[src/rtl/div4b_seq.sv]
// div4b_seq: sequential 4-bit unsigned restoring divider (Q = A / B, R = A mod B).
// Uses one addsub4b in subtract mode as its only arithmetic unit. It has a
// start/done handshake, and B = 0 is flagged through div_zero.

// addsub4b: 4-bit adder/subtractor. add_sub=1 computes A - B as A + ~B + 1.
// In subtract mode, Co=1 means no borrow (A >= B).
module addsub4b (
    input  logic [3:0] A,
    input  logic [3:0] B,
    input  logic       add_sub,
    output logic [3:0] S,
    output logic       Co
);
    logic [3:0] b_eff;

    assign b_eff   = B ^ {4{add_sub}};
    assign {Co, S} = {1'b0, A} + {1'b0, b_eff} + {4'b0000, add_sub};
endmodule

module div4b_seq (
    input  logic       clock,
    input  logic       reset,
    input  logic       start,
    input  logic [3:0] A,
    input  logic [3:0] B,
    output logic [3:0] Q,
    output logic [3:0] R,
    output logic       busy,
    output logic       done,
    output logic       div_zero
);
    typedef enum logic [1:0] {
        IDLE = 2'd0,
        ITER = 2'd1,
        DONE = 2'd2
    } state_t;

    state_t     state_q, state_d;
    logic [3:0] ad_q, ad_d;
    logic [3:0] bd_q, bd_d;
    logic [3:0] q_q, q_d;
    logic [3:0] r_q, r_d;
    logic [1:0] cnt_q, cnt_d;
    logic       dz_q, dz_d;

    logic [3:0] p;
    logic [3:0] diff;
    logic       no_borrow;

    // Partial remainder shifted left, with the next dividend bit brought in.
    // R < Bd always holds, so R[3] is 0 and nothing is lost by the shift.
    assign p = {r_q[2:0], ad_q[cnt_q]};

    addsub4b u_sub (
        .A       (p),
        .B       (bd_q),
        .add_sub (1'b1),
        .S       (diff),
        .Co      (no_borrow)
    );

    // Next-state and datapath update for the accept / iterate / done sequence
    always_comb begin
        state_d = state_q;
        ad_d    = ad_q;
        bd_d    = bd_q;
        q_d     = q_q;
        r_d     = r_q;
        cnt_d   = cnt_q;
        dz_d    = dz_q;
        unique case (state_q)
            IDLE, DONE: begin
                state_d = IDLE;
                if (start) begin
                    ad_d = A;
                    bd_d = B;
                    q_d  = '0;
                    r_d  = '0;
                    dz_d = 1'b0;
                    if (B == 4'd0) begin
                        // Divide by zero: the result goes in directly and no iteration runs.
                        state_d = DONE;
                        q_d     = '1;
                        r_d     = A;
                        dz_d    = 1'b1;
                    end else begin
                        state_d = ITER;
                        cnt_d   = 2'd3;
                    end
                end
            end
            ITER: begin
                if (no_borrow) begin
                    r_d        = diff;
                    q_d[cnt_q] = 1'b1;
                end else begin
                    r_d        = p;
                    q_d[cnt_q] = 1'b0;
                end
                cnt_d = cnt_q - 2'd1;
                if (cnt_q == 2'd0) begin
                    state_d = DONE;
                end
            end
            default: state_d = IDLE;
        endcase
    end

    // State, operand, result and counter registers with async clear
    always_ff @(posedge clock or posedge reset) begin
        if (reset) begin
            state_q <= IDLE;
            ad_q    <= '0;
            bd_q    <= '0;
            q_q     <= '0;
            r_q     <= '0;
            cnt_q   <= '0;
            dz_q    <= 1'b0;
        end else begin
            state_q <= state_d;
            ad_q    <= ad_d;
            bd_q    <= bd_d;
            q_q     <= q_d;
            r_q     <= r_d;
            cnt_q   <= cnt_d;
            dz_q    <= dz_d;
        end
    end

    assign busy     = (state_q == ITER);
    assign done     = (state_q == DONE);
    assign Q        = q_q;
    assign R        = r_q;
    assign div_zero = dz_q;
endmodule

[config.mk]
export PLATFORM = asap7
export DESIGN_NAME = div4b_seq
export DESIGN_NICKNAME = d
export VERILOG_FILES = /design/src/rtl/div4b_seq.sv
export SDC_FILE = /design/constraint.sdc
export NUM_CORES = 1
export LEC_CHECK = 0
export BUFFER_PORTS_ARGS = -buffer_cell BUFx2_ASAP7_75t_R
export CAP_MARGIN = 20
export CORE_ASPECT_RATIO = 1.75
export CORE_UTILIZATION = 35
export CORNER = TC
export CTS_CLUSTER_DIAMETER = 50
export DETAILED_ROUTE_END_ITERATION = 10
export GPL_TIMING_DRIVEN = 0
export HOLD_SLACK_MARGIN = 5.0
export PLACE_DENSITY = 0.57
export SLEW_MARGIN = 40
export SYNTH_ARGS = -nofsm -noshare
export SYNTH_HDL_FRONTEND = slang
export SYNTH_HIERARCHICAL = 1
export SYNTH_MINIMUM_KEEP_SIZE = 0
export SYNTH_SLANG_ARGS = --single-unit
[constraint.sdc]
# times in ps, capacitances in fF
create_clock -name clock -period 570 [get_ports clock]
set_input_delay 57 -clock clock [delete_from_list [all_inputs] [get_ports clock]]
set_output_delay 57 -clock clock [all_outputs]
set_load 1 [all_outputs]
### Word-level counts from Yosys, hierarchy flattened

Index checks and enable logic that the tools add are counted.

| cells by class | value |
|---|---|
| add/sub/neg operators | 3 |
| order comparisons | 2 |
| equal/unequal tests | 5 |
| multiplexer cells | 20 |
| bitwise gates (word level) | 4 |
| reduce and logical (&&, ||, !) cells | 9 |

Operators with widths:

| kind | number |
|---|---|
| two-way mux 4 bit | 6 |
| one-hot mux 4 bit (2 select lines) | 2 |
| two-way mux 2 bit | 5 |
| inverter 4 bit | 2 |
| one-hot mux 2 bit (2 select lines) | 2 |
| adder 4 x 4 -> 5 bit | 1 |
| adder 5 x 1 -> 5 bit, second input constant | 1 |
| AND 4 bit | 1 |
| logical NOT 2 bit | 2 |
| logical NOT 4 bit | 1 |
| inequality test 2 bit, second input constant | 2 |
| OR 4 bit | 1 |
| AND reduction 2 bit | 2 |
| < comparator 2 x 3 -> 1 bit, second input constant | 1 |
| two-way mux 1 bit | 3 |
| AND reduction 3 bit | 1 |
| binary-select mux 1 bit (select 2 bit) | 1 |
| demux 1 bit (select 2 bit) | 1 |
| == test 2 x 1 -> 1 bit, second input constant | 1 |
| == test 2 bit, second input constant | 1 |
| greater-or-equal comparator 2 x 1 -> 1 bit, second input constant | 1 |
| inequality test 2 x 1 -> 1 bit, second input constant | 1 |
| nonzero test 2 bit | 1 |
| OR reduction 2 bit | 1 |
| other kinds (2) | 2 |

| word-level totals | value |
|---|---|
| bits in registers | 21 |
| input bits | 11 |

### Depth between registers and ports, before layout

Gate-level depths: netlist of run 1.

| depth | value |
|---|---|
| depth in word-level cells | 8 |
| gate-level depth with buffers | 15 |
| gate-level depth less buffers | 14 |

### Modules after synthesis

The synthesis of run 1 kept the hierarchy.

By module, submodules not included:

| module | times used | cells each | area an instance (um^2) |
|---|---|---|---|
| div4b_seq | 1 | 123 | 16.723 |
| addsub4b | 1 | 35 | 3.601 |

### Worst setup path after synthesis of run 1

Ideal clock, no wire load.

| timing path | value |
|---|---|
| path kind | reg-to-reg |
| start | register cnt_q[1] |
| end | register r_q[2] (netlist: R[2]) |
| setup time | 19.0 ps |
| data arrival time | 410.9 ps |
| required time | 551.0 ps |
| slack | 140.1 ps |
| cell stages (with the launch flop) | 15 |
| path buffers | 0 |
| period minus slack after synthesis | 429.9 ps |
| cell sequence | DFFASRHQNx1 INVx2 OA211x2 AO21x2 AND2x2 AO21x2 FAx1 INVx1 OR4x1 AND2x2 INVx1 AO21x1 OA21x2 AO21x1 OA21x2 |

| between the ends | value |
|---|---|
| word-level cells in the longest chain between the ends | 6 |

RTL lines:

| element | RTL line | source |
|---|---|---|
| start, declared | 43 | `logic [1:0] cnt_q, cnt_d;` |
| start signal, assigned | 125 | `cnt_q <= cnt_d;` |
| binary-select mux 1 bit (select 2 bit) | 52 | `assign p = {r_q[2:0], ad_q[cnt_q]};` |
| two-way mux 1 bit (implied by the code) | 52 |  |
| net p[0] | 46 | `logic [3:0] p;` |
| adder 4 x 4 -> 5 bit | 17 | `assign {Co, S} = {1'b0, A} + {1'b0, b_eff} + {4'b0000, add_sub};` |
| adder 5 x 1 -> 5 bit | 17 |  |
| net no_borrow | 48 | `logic no_borrow;` |
| two-way mux 4 bit | 93 | `if (no_borrow) begin` |
| one-hot mux 4 bit (2 select lines) | 71 | `unique case (state_q)` |
| end signal, assigned | 124 | `r_q <= r_d;` |
| end, declared | 42 | `logic [3:0] r_q, r_d;` |

The timed path passes the listed nets, and every way through them passes these cells. The select of a mux whose other input is x is not followed.
A chain may end at the register's enable or synchronous reset.

### Worst setup path in the final report of run 1

| timing path | value |
|---|---|
| start | register cnt_q[1] |
| end | register r_q[3] (netlist: R[3]) |

The elaborated chain is that of the path after synthesis.

==> results of run 1 <==
==> per-stage QoR <==
step	total power, µW	setup slack, ps	area [µm²]	cells
3_5_place_dp	340.4	109.3	25.19	280
5_1_grt	375.5	90.99	25.78	286
4_1_cts	360.9	105.6	25.49	284
6_report	358.8	106.4	25.78	286
2_1_floorplan	305.9	140.1	21.51	185
3_3_place_gp	339.9	109.2	25.19	280
==> path summary, 6_finish.rpt <==
| check | from | endpoint | slack (ps) |
|---|---|---|---|
| max in group asynchronous | reset | R[1] | 484 |
| min in group clock | A[1] | ad_q[1] | 28 |
| hold reg to reg | R[1] | R[1] | 56 |
| hold / removal | reset | ad_q[3] | 10 |
| setup reg to reg | cnt_q[1] | R[3] | 106 |
| setup / recovery | cnt_q[1] | R[3] | 106 |
==> sequential cells by signal (all words and copies together) (netlist names) <==
signal / cells
bd_q: 4
div_zero: 1
ad_q: 4
state_q: 2
Q: 4
cnt_q: 2
R: 4
==> logic make-up after synthesis <==
group           count (synthesis)
compound gates                 48
xor+xnor                        8
fa+ha+maj                       2
buf+inv                        35
flops                          21
other cells                     1
simple gates                   43
==> layout by cell type (no fill, tap or decap), drive strengths merged, types with 3 or more instances in the layout <==
cell | synthesis | final
INV | 28 | 28
XOR2 | 4 | 4
OA21 | 17 | 17
DFFASRHQN | 21 | 21
BUF | 7 | 34
AOI21 | 4 | 4
NAND2 | 10 | 10
AND3 | 5 | 5
OR4 | 4 | 4
AO21 | 18 | 18
AO32 | 3 | 3
TIEHI | 1 | 28
XNOR2 | 4 | 4
OR2 | 8 | 8
OR3 | 4 | 4
AND2 | 10 | 10
==> power breakdown <==
part           total (µW)  internal [µW]  switching (µW)  leakage, µW
logic                 247            135             112       0.0121
clock network        20.4           7.18            13.2     0.000273
registers            91.3           77.5            13.8      0.00382
==> per-layer routing <==
metal,GRT usage,vias up,routed length [µm]
M1,-,590,-
M2,0.1035,852,130
M3,0.1391,56,240
M4,0.01400,17,21
M5,0.01789,0,14
M6,0,0,0
M7,0,-,0
==> final cells by class <==
class,instances,share of cell area
plain buffers,7,0.02319
tie cells,28,0.04751
multi-input cells,101,0.4055
repair buffers,23,0.07070
clock buffers,4,0.01131
well taps,74,0.08371
flip-flops and latches,21,0.3088
inverters,28,0.04921
==> metrics, run 1 <==
status complete, no violations; die width 7.760 µm; share of the synthesized area in the top cell type 0.3917; fin util 0.4508; total gr overflow 0; Reg2Reg Depth 14; 1st-pass router iterations 3; crit path cell chain INVx2 -> OA211x2 -> AO21x2 -> AND2x2 -> AO21x2 -> FAx1 -> INVx1 -> OR4x1 -> AND2x2 -> INVx1 -> AO21x1 -> OA21x2 -> AO21x1 -> OA21x2; CTS clk-pin slew, worst paths between 30 and 40 ps; Synth cell types 30; crit path DAT ~500 ps; Max-Cap Viols 0; synthesized area per cell approximately 0.13 µm²; DR iter-0 viols 11; pin count of the biggest net entering global routing 22; vias in the first global route around 1500; Layout area overhead 26.83%; Num CTS Buffers 3; Synth Register Bits 21; drt total wl between 400 and 500 µm; dpl hpwl around 320 µm; I/O pins 22; YS warnings 33; Multi-input gate area ~10 µm²; Fmax between 2000 and 2500 MHz; residual DRC count 0; initial core utilization 0.3554; CP top delay family compound AO/OA/AOI/OAI gates; largest family of logic cells by synthesized area compound AO/OA/AOI/OAI gates; total die area between 90 and 100 µm²; total global-route track usage 0.05750; share of cells above drive strength 1 0.4057; die height roughly 12 µm; Ant. Diodes 0; routed vias/inst approximately 5.3; FFs w/ async S/R, synth 1.000; xor and xnor area share after synthesis 0.06385; post-DR wirelength/cell between 1 and 1.5 µm; placeable core area ~57 µm²; Layout fillers ~330; Leak roughly 0.016 µW; Required @ worst endpoint between 600 and 700 ps; Worst-Margin Slew between 60 and 70 ps; Critical Path Fanout Max 8; number of endpoints failing setup at the final stage 0; Setup CP Type reg2reg; PortBufs 21; ANT nets after route 0; final hold vios 0; crit end category register; Crit-path slowest cell DFFASRHQNx1; clock tree from TritonCTS done; adder-cell share of the synthesized area 0.01650; clock root buffer BUFx2; Final TNS setup 0 ps; # clock sinks 21; fin nets 225; largest cells by area after synthesis DFFASRHQNx1 39%, OA21x2 8.5%, AO21x1 6.9%; Final Critical Period roughly 460 ps; Synth Cell Area 20.33 µm²; CP peak stage delay around 84 ps; RePlAce Congestion 0.5010; worst skew pair latency between 40 and 50 ps; Slew headroom 0.7920; Buf/Inv on CP 3; sequential area share after synthesis 0.3917; Synth Flop Type DFFASRHQNx1; H-Tree Depth 1; Compound-Gate Fraction of Synth Area 0.2432; Hold Path Class in2async; cell row count 37; worst hold margin approximately 10 ps; CTS Hold Buffers Added 0; DR vias between 1500 and 2000; CP Depth 14; area leader, netlist DFFASRHQNx1; Power per Cell Area roughly 14000 nW/µm²; Tcrit/Tclk final 0.8133; Post-Synthesis Cells 158; VDD IR-drop max 5.524 mV; Setup crit start kind register; top cells by count, synth 25 x INVx1, 21 x DFFASRHQNx1, 17 x OA21x2, 16 x AO21x1; # resized after CTS 0; fin. max-slew vios 0; RSZ-0062 raised after global routing no; clock buffer depth 2; register area 7.961 µm²; area share of and/or/nand/nor cells after synthesis 0.1908; Post-CTS Setup Inserts 0; most common cell in the synthesized netlist INVx1; Clock Skew a little under 5 ps; first-pass GRT wire length 682 µm
(Power assumes the default switching activity.)
==> inputs of run 2 (changes only) <==
- PLACE_DENSITY: 0.57 -> 0.59
- clock period: 570 -> 420 ps (I/O delays scaled with it)
==> metrics, run 2 (same netlist as run 1, synthesis figures left out) <==
CTS clk-pin slew, worst paths roughly 36 ps; routed vias/inst 5.044; commonest non-fill, non-tap cell in the layout BUFx2; fin. max-slew vios 0; first-pass GRT wire length ~640 µm; final hold vios 0; Worst-Margin Slew 66.08 ps; Clock Skew about 4.4 ps; worst skew pair latency approximately 47 ps; RePlAce Congestion 0.4980; Setup CP Type reg2reg; die height 12.08 µm; # clock sinks 21; Final TNS setup -1.757 ps; crit end category register; VDD IR-drop max between 7 and 8 mV; DR vias about 1500; cell row count 37; share of cells above drive strength 1 0.4318; Final Critical Period ~420 ps; Slew headroom 0.7935; I/O pins 22; placed insts 280; Power per Cell Area about 19000 nW/µm²; fin nets about 230; Ant. Diodes 0; crit path cell chain BUFx6f -> NAND2x1 -> OA211x2 -> AO21x2 -> AND2x2 -> AO21x2 -> FAx1 -> BUFx3 -> XOR2x2 -> XNOR2x2 -> AND2x2 -> AO21x1 -> OA21x2 -> AO21x1 -> OA21x2; residual DRC count 0; number of endpoints failing setup at the final stage 1; most frequent cells in the layout 31 x BUFx2, 28 x TIEHIx1, 24 x INVx1, 21 x DFFASRHQNx1, 17 x OA21x2; placeable core area between 50 and 60 µm²; die width approximately 7.8 µm; drt total wl just under 400 µm; clock buffer depth 2; Max-Cap Viols 0; initial core utilization 0.3554; Layout area overhead 30.48%; Layout fillers approximately 330; Tcrit/Tclk final 1.004; status finished with violations; H-Tree Depth 1; PortBufs 21; PnR worst setup slack -1.757 ps; post-DR wirelength/cell between 1 and 1.5 µm; crit path DAT roughly 470 ps; 1st-pass router iterations 2; pin count of the biggest net entering global routing 22; Num CTS Buffers 3; CP peak stage delay approximately 65 ps; clock tree from TritonCTS done; Worst R2R Start cnt_q[0]; RSZ-0062 raised after global routing yes; Hold Path Class in2async; Crit-path slowest cell DFFASRHQNx1; DR iter-0 viols 34; Fmax approximately 2400 MHz; CP top delay family compound AO/OA/AOI/OAI gates; vias in the first global route 1415; Required @ worst endpoint 465 ps; Critical Path Fanout Max 8; worst hold margin 6.811 ps; ANT nets after route 0; Leak between 0.015 and 0.02 µW; dpl hpwl 315.2 µm; Setup crit start kind register; CP startpoint cnt_q[0]; clock root buffer BUFx2; Buf/Inv on CP 2; failing checks negative setup slack; post-route insts no fill about 290; total die area 93.74 µm²; total gr overflow 0; total global-route track usage 0.05452
-- run 2: changes by cell type in the layout (fill, tap and decap cells not counted), sizes merged --
cell / change
BUF: +8
-- run 2: final timing paths --
check | endpoint | slack, ps | cells past startpoint
max | R[2] | -2 | 15
min | ad_q[3] | 7 | 3
max reg2reg | R[2] | -2 | 15
min reg2reg | R[1] | 56 | 1
max in group asynchronous | R[1] | 332 | 5
min in group clock | ad_q[0] | 12 | 2
-- run 2: routing by layer --
metal  wire length, µm  vias to the layer above  global-route usage
M7                   0                        -                   0
M3                 232                       45              0.1303
M2                 127                      816             0.09779
M1                   -                      605                   -
M6                   0                        0                   0
M5                  14                        0             0.01876
M4                  16                       17             0.01400
-- run 2: area by class of cell --
cell class | instances | area (µm²) | area share
sequential | 21 | 7.961 | 0.3002
inverter | 28 | 1.298 | 0.04893
timing repair buffer | 31 | 2.479 | 0.09346
multi-input combinational | 101 | 10.51 | 0.3964
tie | 28 | 1.225 | 0.04618
tap | 74 | 2.158 | 0.08136
buffer | 7 | 0.5978 | 0.02254
clock buffer | 4 | 0.2916 | 0.01100
-- run 2: tightest hold or removal path, cell delays in order --
cell,delay [ps]
BUFx2,15
BUFx2,17
INVx1,16
-- run 2: where the power goes --
part           internal, µW  switching [µW]  leakage [µW]
sequential              105            17.4       0.00382
clock                  9.75            17.7      0.000273
combinational           203             160        0.0129
-- run 2: metrics by stage --
| stage | instance area, µm² | utilization | power, µW | worst slack [ps] |
|---|---|---|---|---|
| 6_report | 26.52 | 0.4638 | 513.3 | -1.757 |
| 3_3_place_gp | 25.27 | 0.4419 | 465.2 | -22.62 |
| 5_1_grt | 26.52 | 0.4638 | 536.5 | -12.87 |
| 3_5_place_dp | 25.27 | 0.4419 | 464.8 | -22.08 |
| 2_1_floorplan | 21.58 | - | 419.0 | 1.236 |
| 4_1_cts | 26.01 | 0.4549 | 507.4 | -1.117 |
-- run 2: timing repair --
action | 4_1_cts | 5_1_grt
gates resized for setup | 1 | 1
hold endpoints to repair | 0 | 3
setup endpoints to repair | 3 | 2
pin swaps | 3 | 1
setup buffers | 5 | 2
hold buffers | 0 | 1
==> inputs of run 3 (changes only) <==
- ABC_AREA: default -> 1
- PLACE_DENSITY: 0.59 -> 0.58
- SLEW_MARGIN: 40 -> default
==> metrics, run 3 <==
fin nets 240; clock tree from TritonCTS done; Worst-Margin Slew 186.3 ps; Leak ~0.017 µW; HP Start A[1]; H-Tree Depth 1; RSZ-0062 raised after global routing no; Setup crit start kind register; share of the synthesized area in the top cell type 0.3504; 1st-pass router iterations 3; Clk network pwr share 0.054; DR vias 1486; share of cells above drive strength 1 0.2863; routed vias/inst between 4 and 5; clock root buffer BUFx2; CTS clk-pin slew, worst paths approximately 36 ps; Critical Path Fanout Max 7; Tcrit/Tclk final 0.9418; total gr overflow 0; die width between 8 and 9 µm; Clock Skew approximately 5 ps; Ant. Diodes 0; power share of the sequential group 0.223; PortBufs 20; placed insts around 300; Synth Flop Type DFFASRHQNx1; first-pass GRT wire length approximately 650 µm; Power per Cell Area ~18000 nW/µm²; dpl hpwl roughly 310 µm; drt total wl slightly below 400 µm; DR iter-0 viols 17; worst skew pair latency between 40 and 50 ps; initial core utilization 0.3567; number of endpoints failing setup at the final stage 0; residual DRC count 0; Num CTS Buffers 3; # clock sinks 21; largest cells by area after synthesis DFFASRHQNx1 35%, AOI21x1 9.2%, NAND2x1 6.9%; Pwr Total between 500 and 600 µW; Fmax roughly 2500 MHz; Final Critical Period slightly below 400 ps; synthesized area per cell between 0.1 and 0.15 µm²; I/O pins 22; status complete, no violations; Setup CP Type reg2reg; Hold Path Class in2reg; switch share 0.4657; most common cell in the synthesized netlist INVx1; total die area between 100 and 150 µm²; Psw 237.9 µW; top cells by count, synth 29 x INVx1, 21 x DFFASRHQNx1, 18 x AOI21x1, 18 x NAND2x1, 18 x NOR2x1; final hold vios 0; worst hold margin 11.13 ps; Synth cell types 28; crit end category register; die height around 13 µm; vias in the first global route ~1500; cell row count 39; FFs w/ async S/R, synth 1.000; total global-route track usage 0.05114; RePlAce Congestion ~0.47; CP startpoint cnt_q[0]; pin count of the biggest net entering global routing 22; clock buffer depth 2; Slew headroom 0.4178; Layout fillers around 390; post-DR wirelength/cell roughly 1.3 µm; fin. max-slew vios 0; Worst R2R Start cnt_q[0]; Synth Register Bits 21; crit path DAT approximately 430 ps; Post-Synthesis Cells ~180; area leader, netlist DFFASRHQNx1; VDD IR-drop max roughly 3.3 mV; Comb power frac 0.723; Required @ worst endpoint about 450 ps; design area between 20 and 30 µm²; CTS Hold Buffers Added 0; Max-Cap Viols 0; placeable core area 63.69 µm²; most frequent cells in the layout 27 x INVx1, 27 x BUFx2, 26 x TIEHIx1, 21 x DFFASRHQNx1; Layout area overhead 23.55%; sequential area share after synthesis 0.3504; DP Area 27.54 µm²; Synth Cell Area about 23 µm²; Internal ~270 µW; ANT nets after route 0; YS warnings 33; post-route insts no fill roughly 310
-- run 3: cell count changes after synthesis, sizes merged, moves of 4 or more --
cell and delta:
AND2 -4, AO21 -6, AOI21 +14, NAND2 +11
NOR2 +21, OA21 -11, OAI21 +4, OR2 -7
OR4 -4, XNOR2 -4
-- run 3: path summary, 6_finish.rpt --
kind / end / slack [ps] / cells after the start
setup reg to reg: R[1] / 24 / 16
min in group asynchronous: Q[1] / 33 / 2
setup / recovery: R[1] / 24 / 16
max in group asynchronous: bd_q[3] / 352 / 2
hold / removal: R[1] / 11 / 3
hold reg to reg: R[3] / 68 / 3
-- run 3: metal layers --
layer  part of all wire  up-vias  GRT usage  routed length, µm
M2                 0.34      806    0.09144                135
M1                    -      615          -                  -
M3                 0.56       44     0.1172                222
M7                    0        -          0                  0
M6                    0        0          0                  0
M5                0.053        0    0.02812                 21
M4                0.045       21    0.01080                 18
-- run 3: layout make-up --
type	instances	area [µm²]	area share
Timing Repair Buffer	23	1.720	0.06130
Tie cell	26	1.137	0.04052
Clock buffer	4	0.2916	0.01039
Inverter	31	1.516	0.05403
Sequential cell	21	7.961	0.2836
Multi-Input combinational cell	114	12.16	0.4332
Buffer	8	1.006	0.03584
Tap cell	78	2.274	0.08104
-- run 3: through the flow --
stage                     TNS [ps]  utilization  setup WS, ps
after floorplan                  0            -         16.36
after global placement      -37.12       0.4325        -12.63
after detailed placement    -37.28       0.4325        -12.60
after CTS                        0       0.4373        0.9511
after global routing             0       0.4407        0.3348
final                            0       0.4407         24.44
-- run 3: power by group through the flow --
stage                     combinational (µW)  clock, µW  sequential (µW)
final                                    369       27.6              114
after global routing                     390       30.7              115
after CTS                                362       29.0              114
after detailed placement                 359          0              117
after global placement                   359          0              116
after floorplan                          317          0              115
-- run 3: cell families after synthesis --
logic type | count (synthesis) | synth area share
other | 1 | 0.001926
buffers and inverters | 40 | 0.1123
adder cells (fa/ha/maj) | 1 | 0.008986
AND/OR/NAND/NOR | 63 | 0.2747
AO/OA/AOI/OAI | 44 | 0.2080
flip-flops | 21 | 0.3504
XOR/XNOR | 6 | 0.04365
-- run 3: critical path, stage by stage, from the launching register on --
cell and delay, ps:
DFFASRHQNx1 60, BUFx3 28, INVx2 17, NAND2x1 15
AOI21x1 14, OR2x2 30, NAND2x1 16, OAI21x1 21
FAx1 27, INVx1 23, NAND2x1 20, AOI21x1 30
INVx3 24, NAND2x1 13, AOI21x1 16, AOI21x1 12
AOI21x1 13
-- run 3: what timing repair did --
action | in CTS | in global routing
setup buffers | 0 | 3
setup endpoints to repair | 3 | 7
resized for setup | 1 | 2
pin swaps | 0 | 1
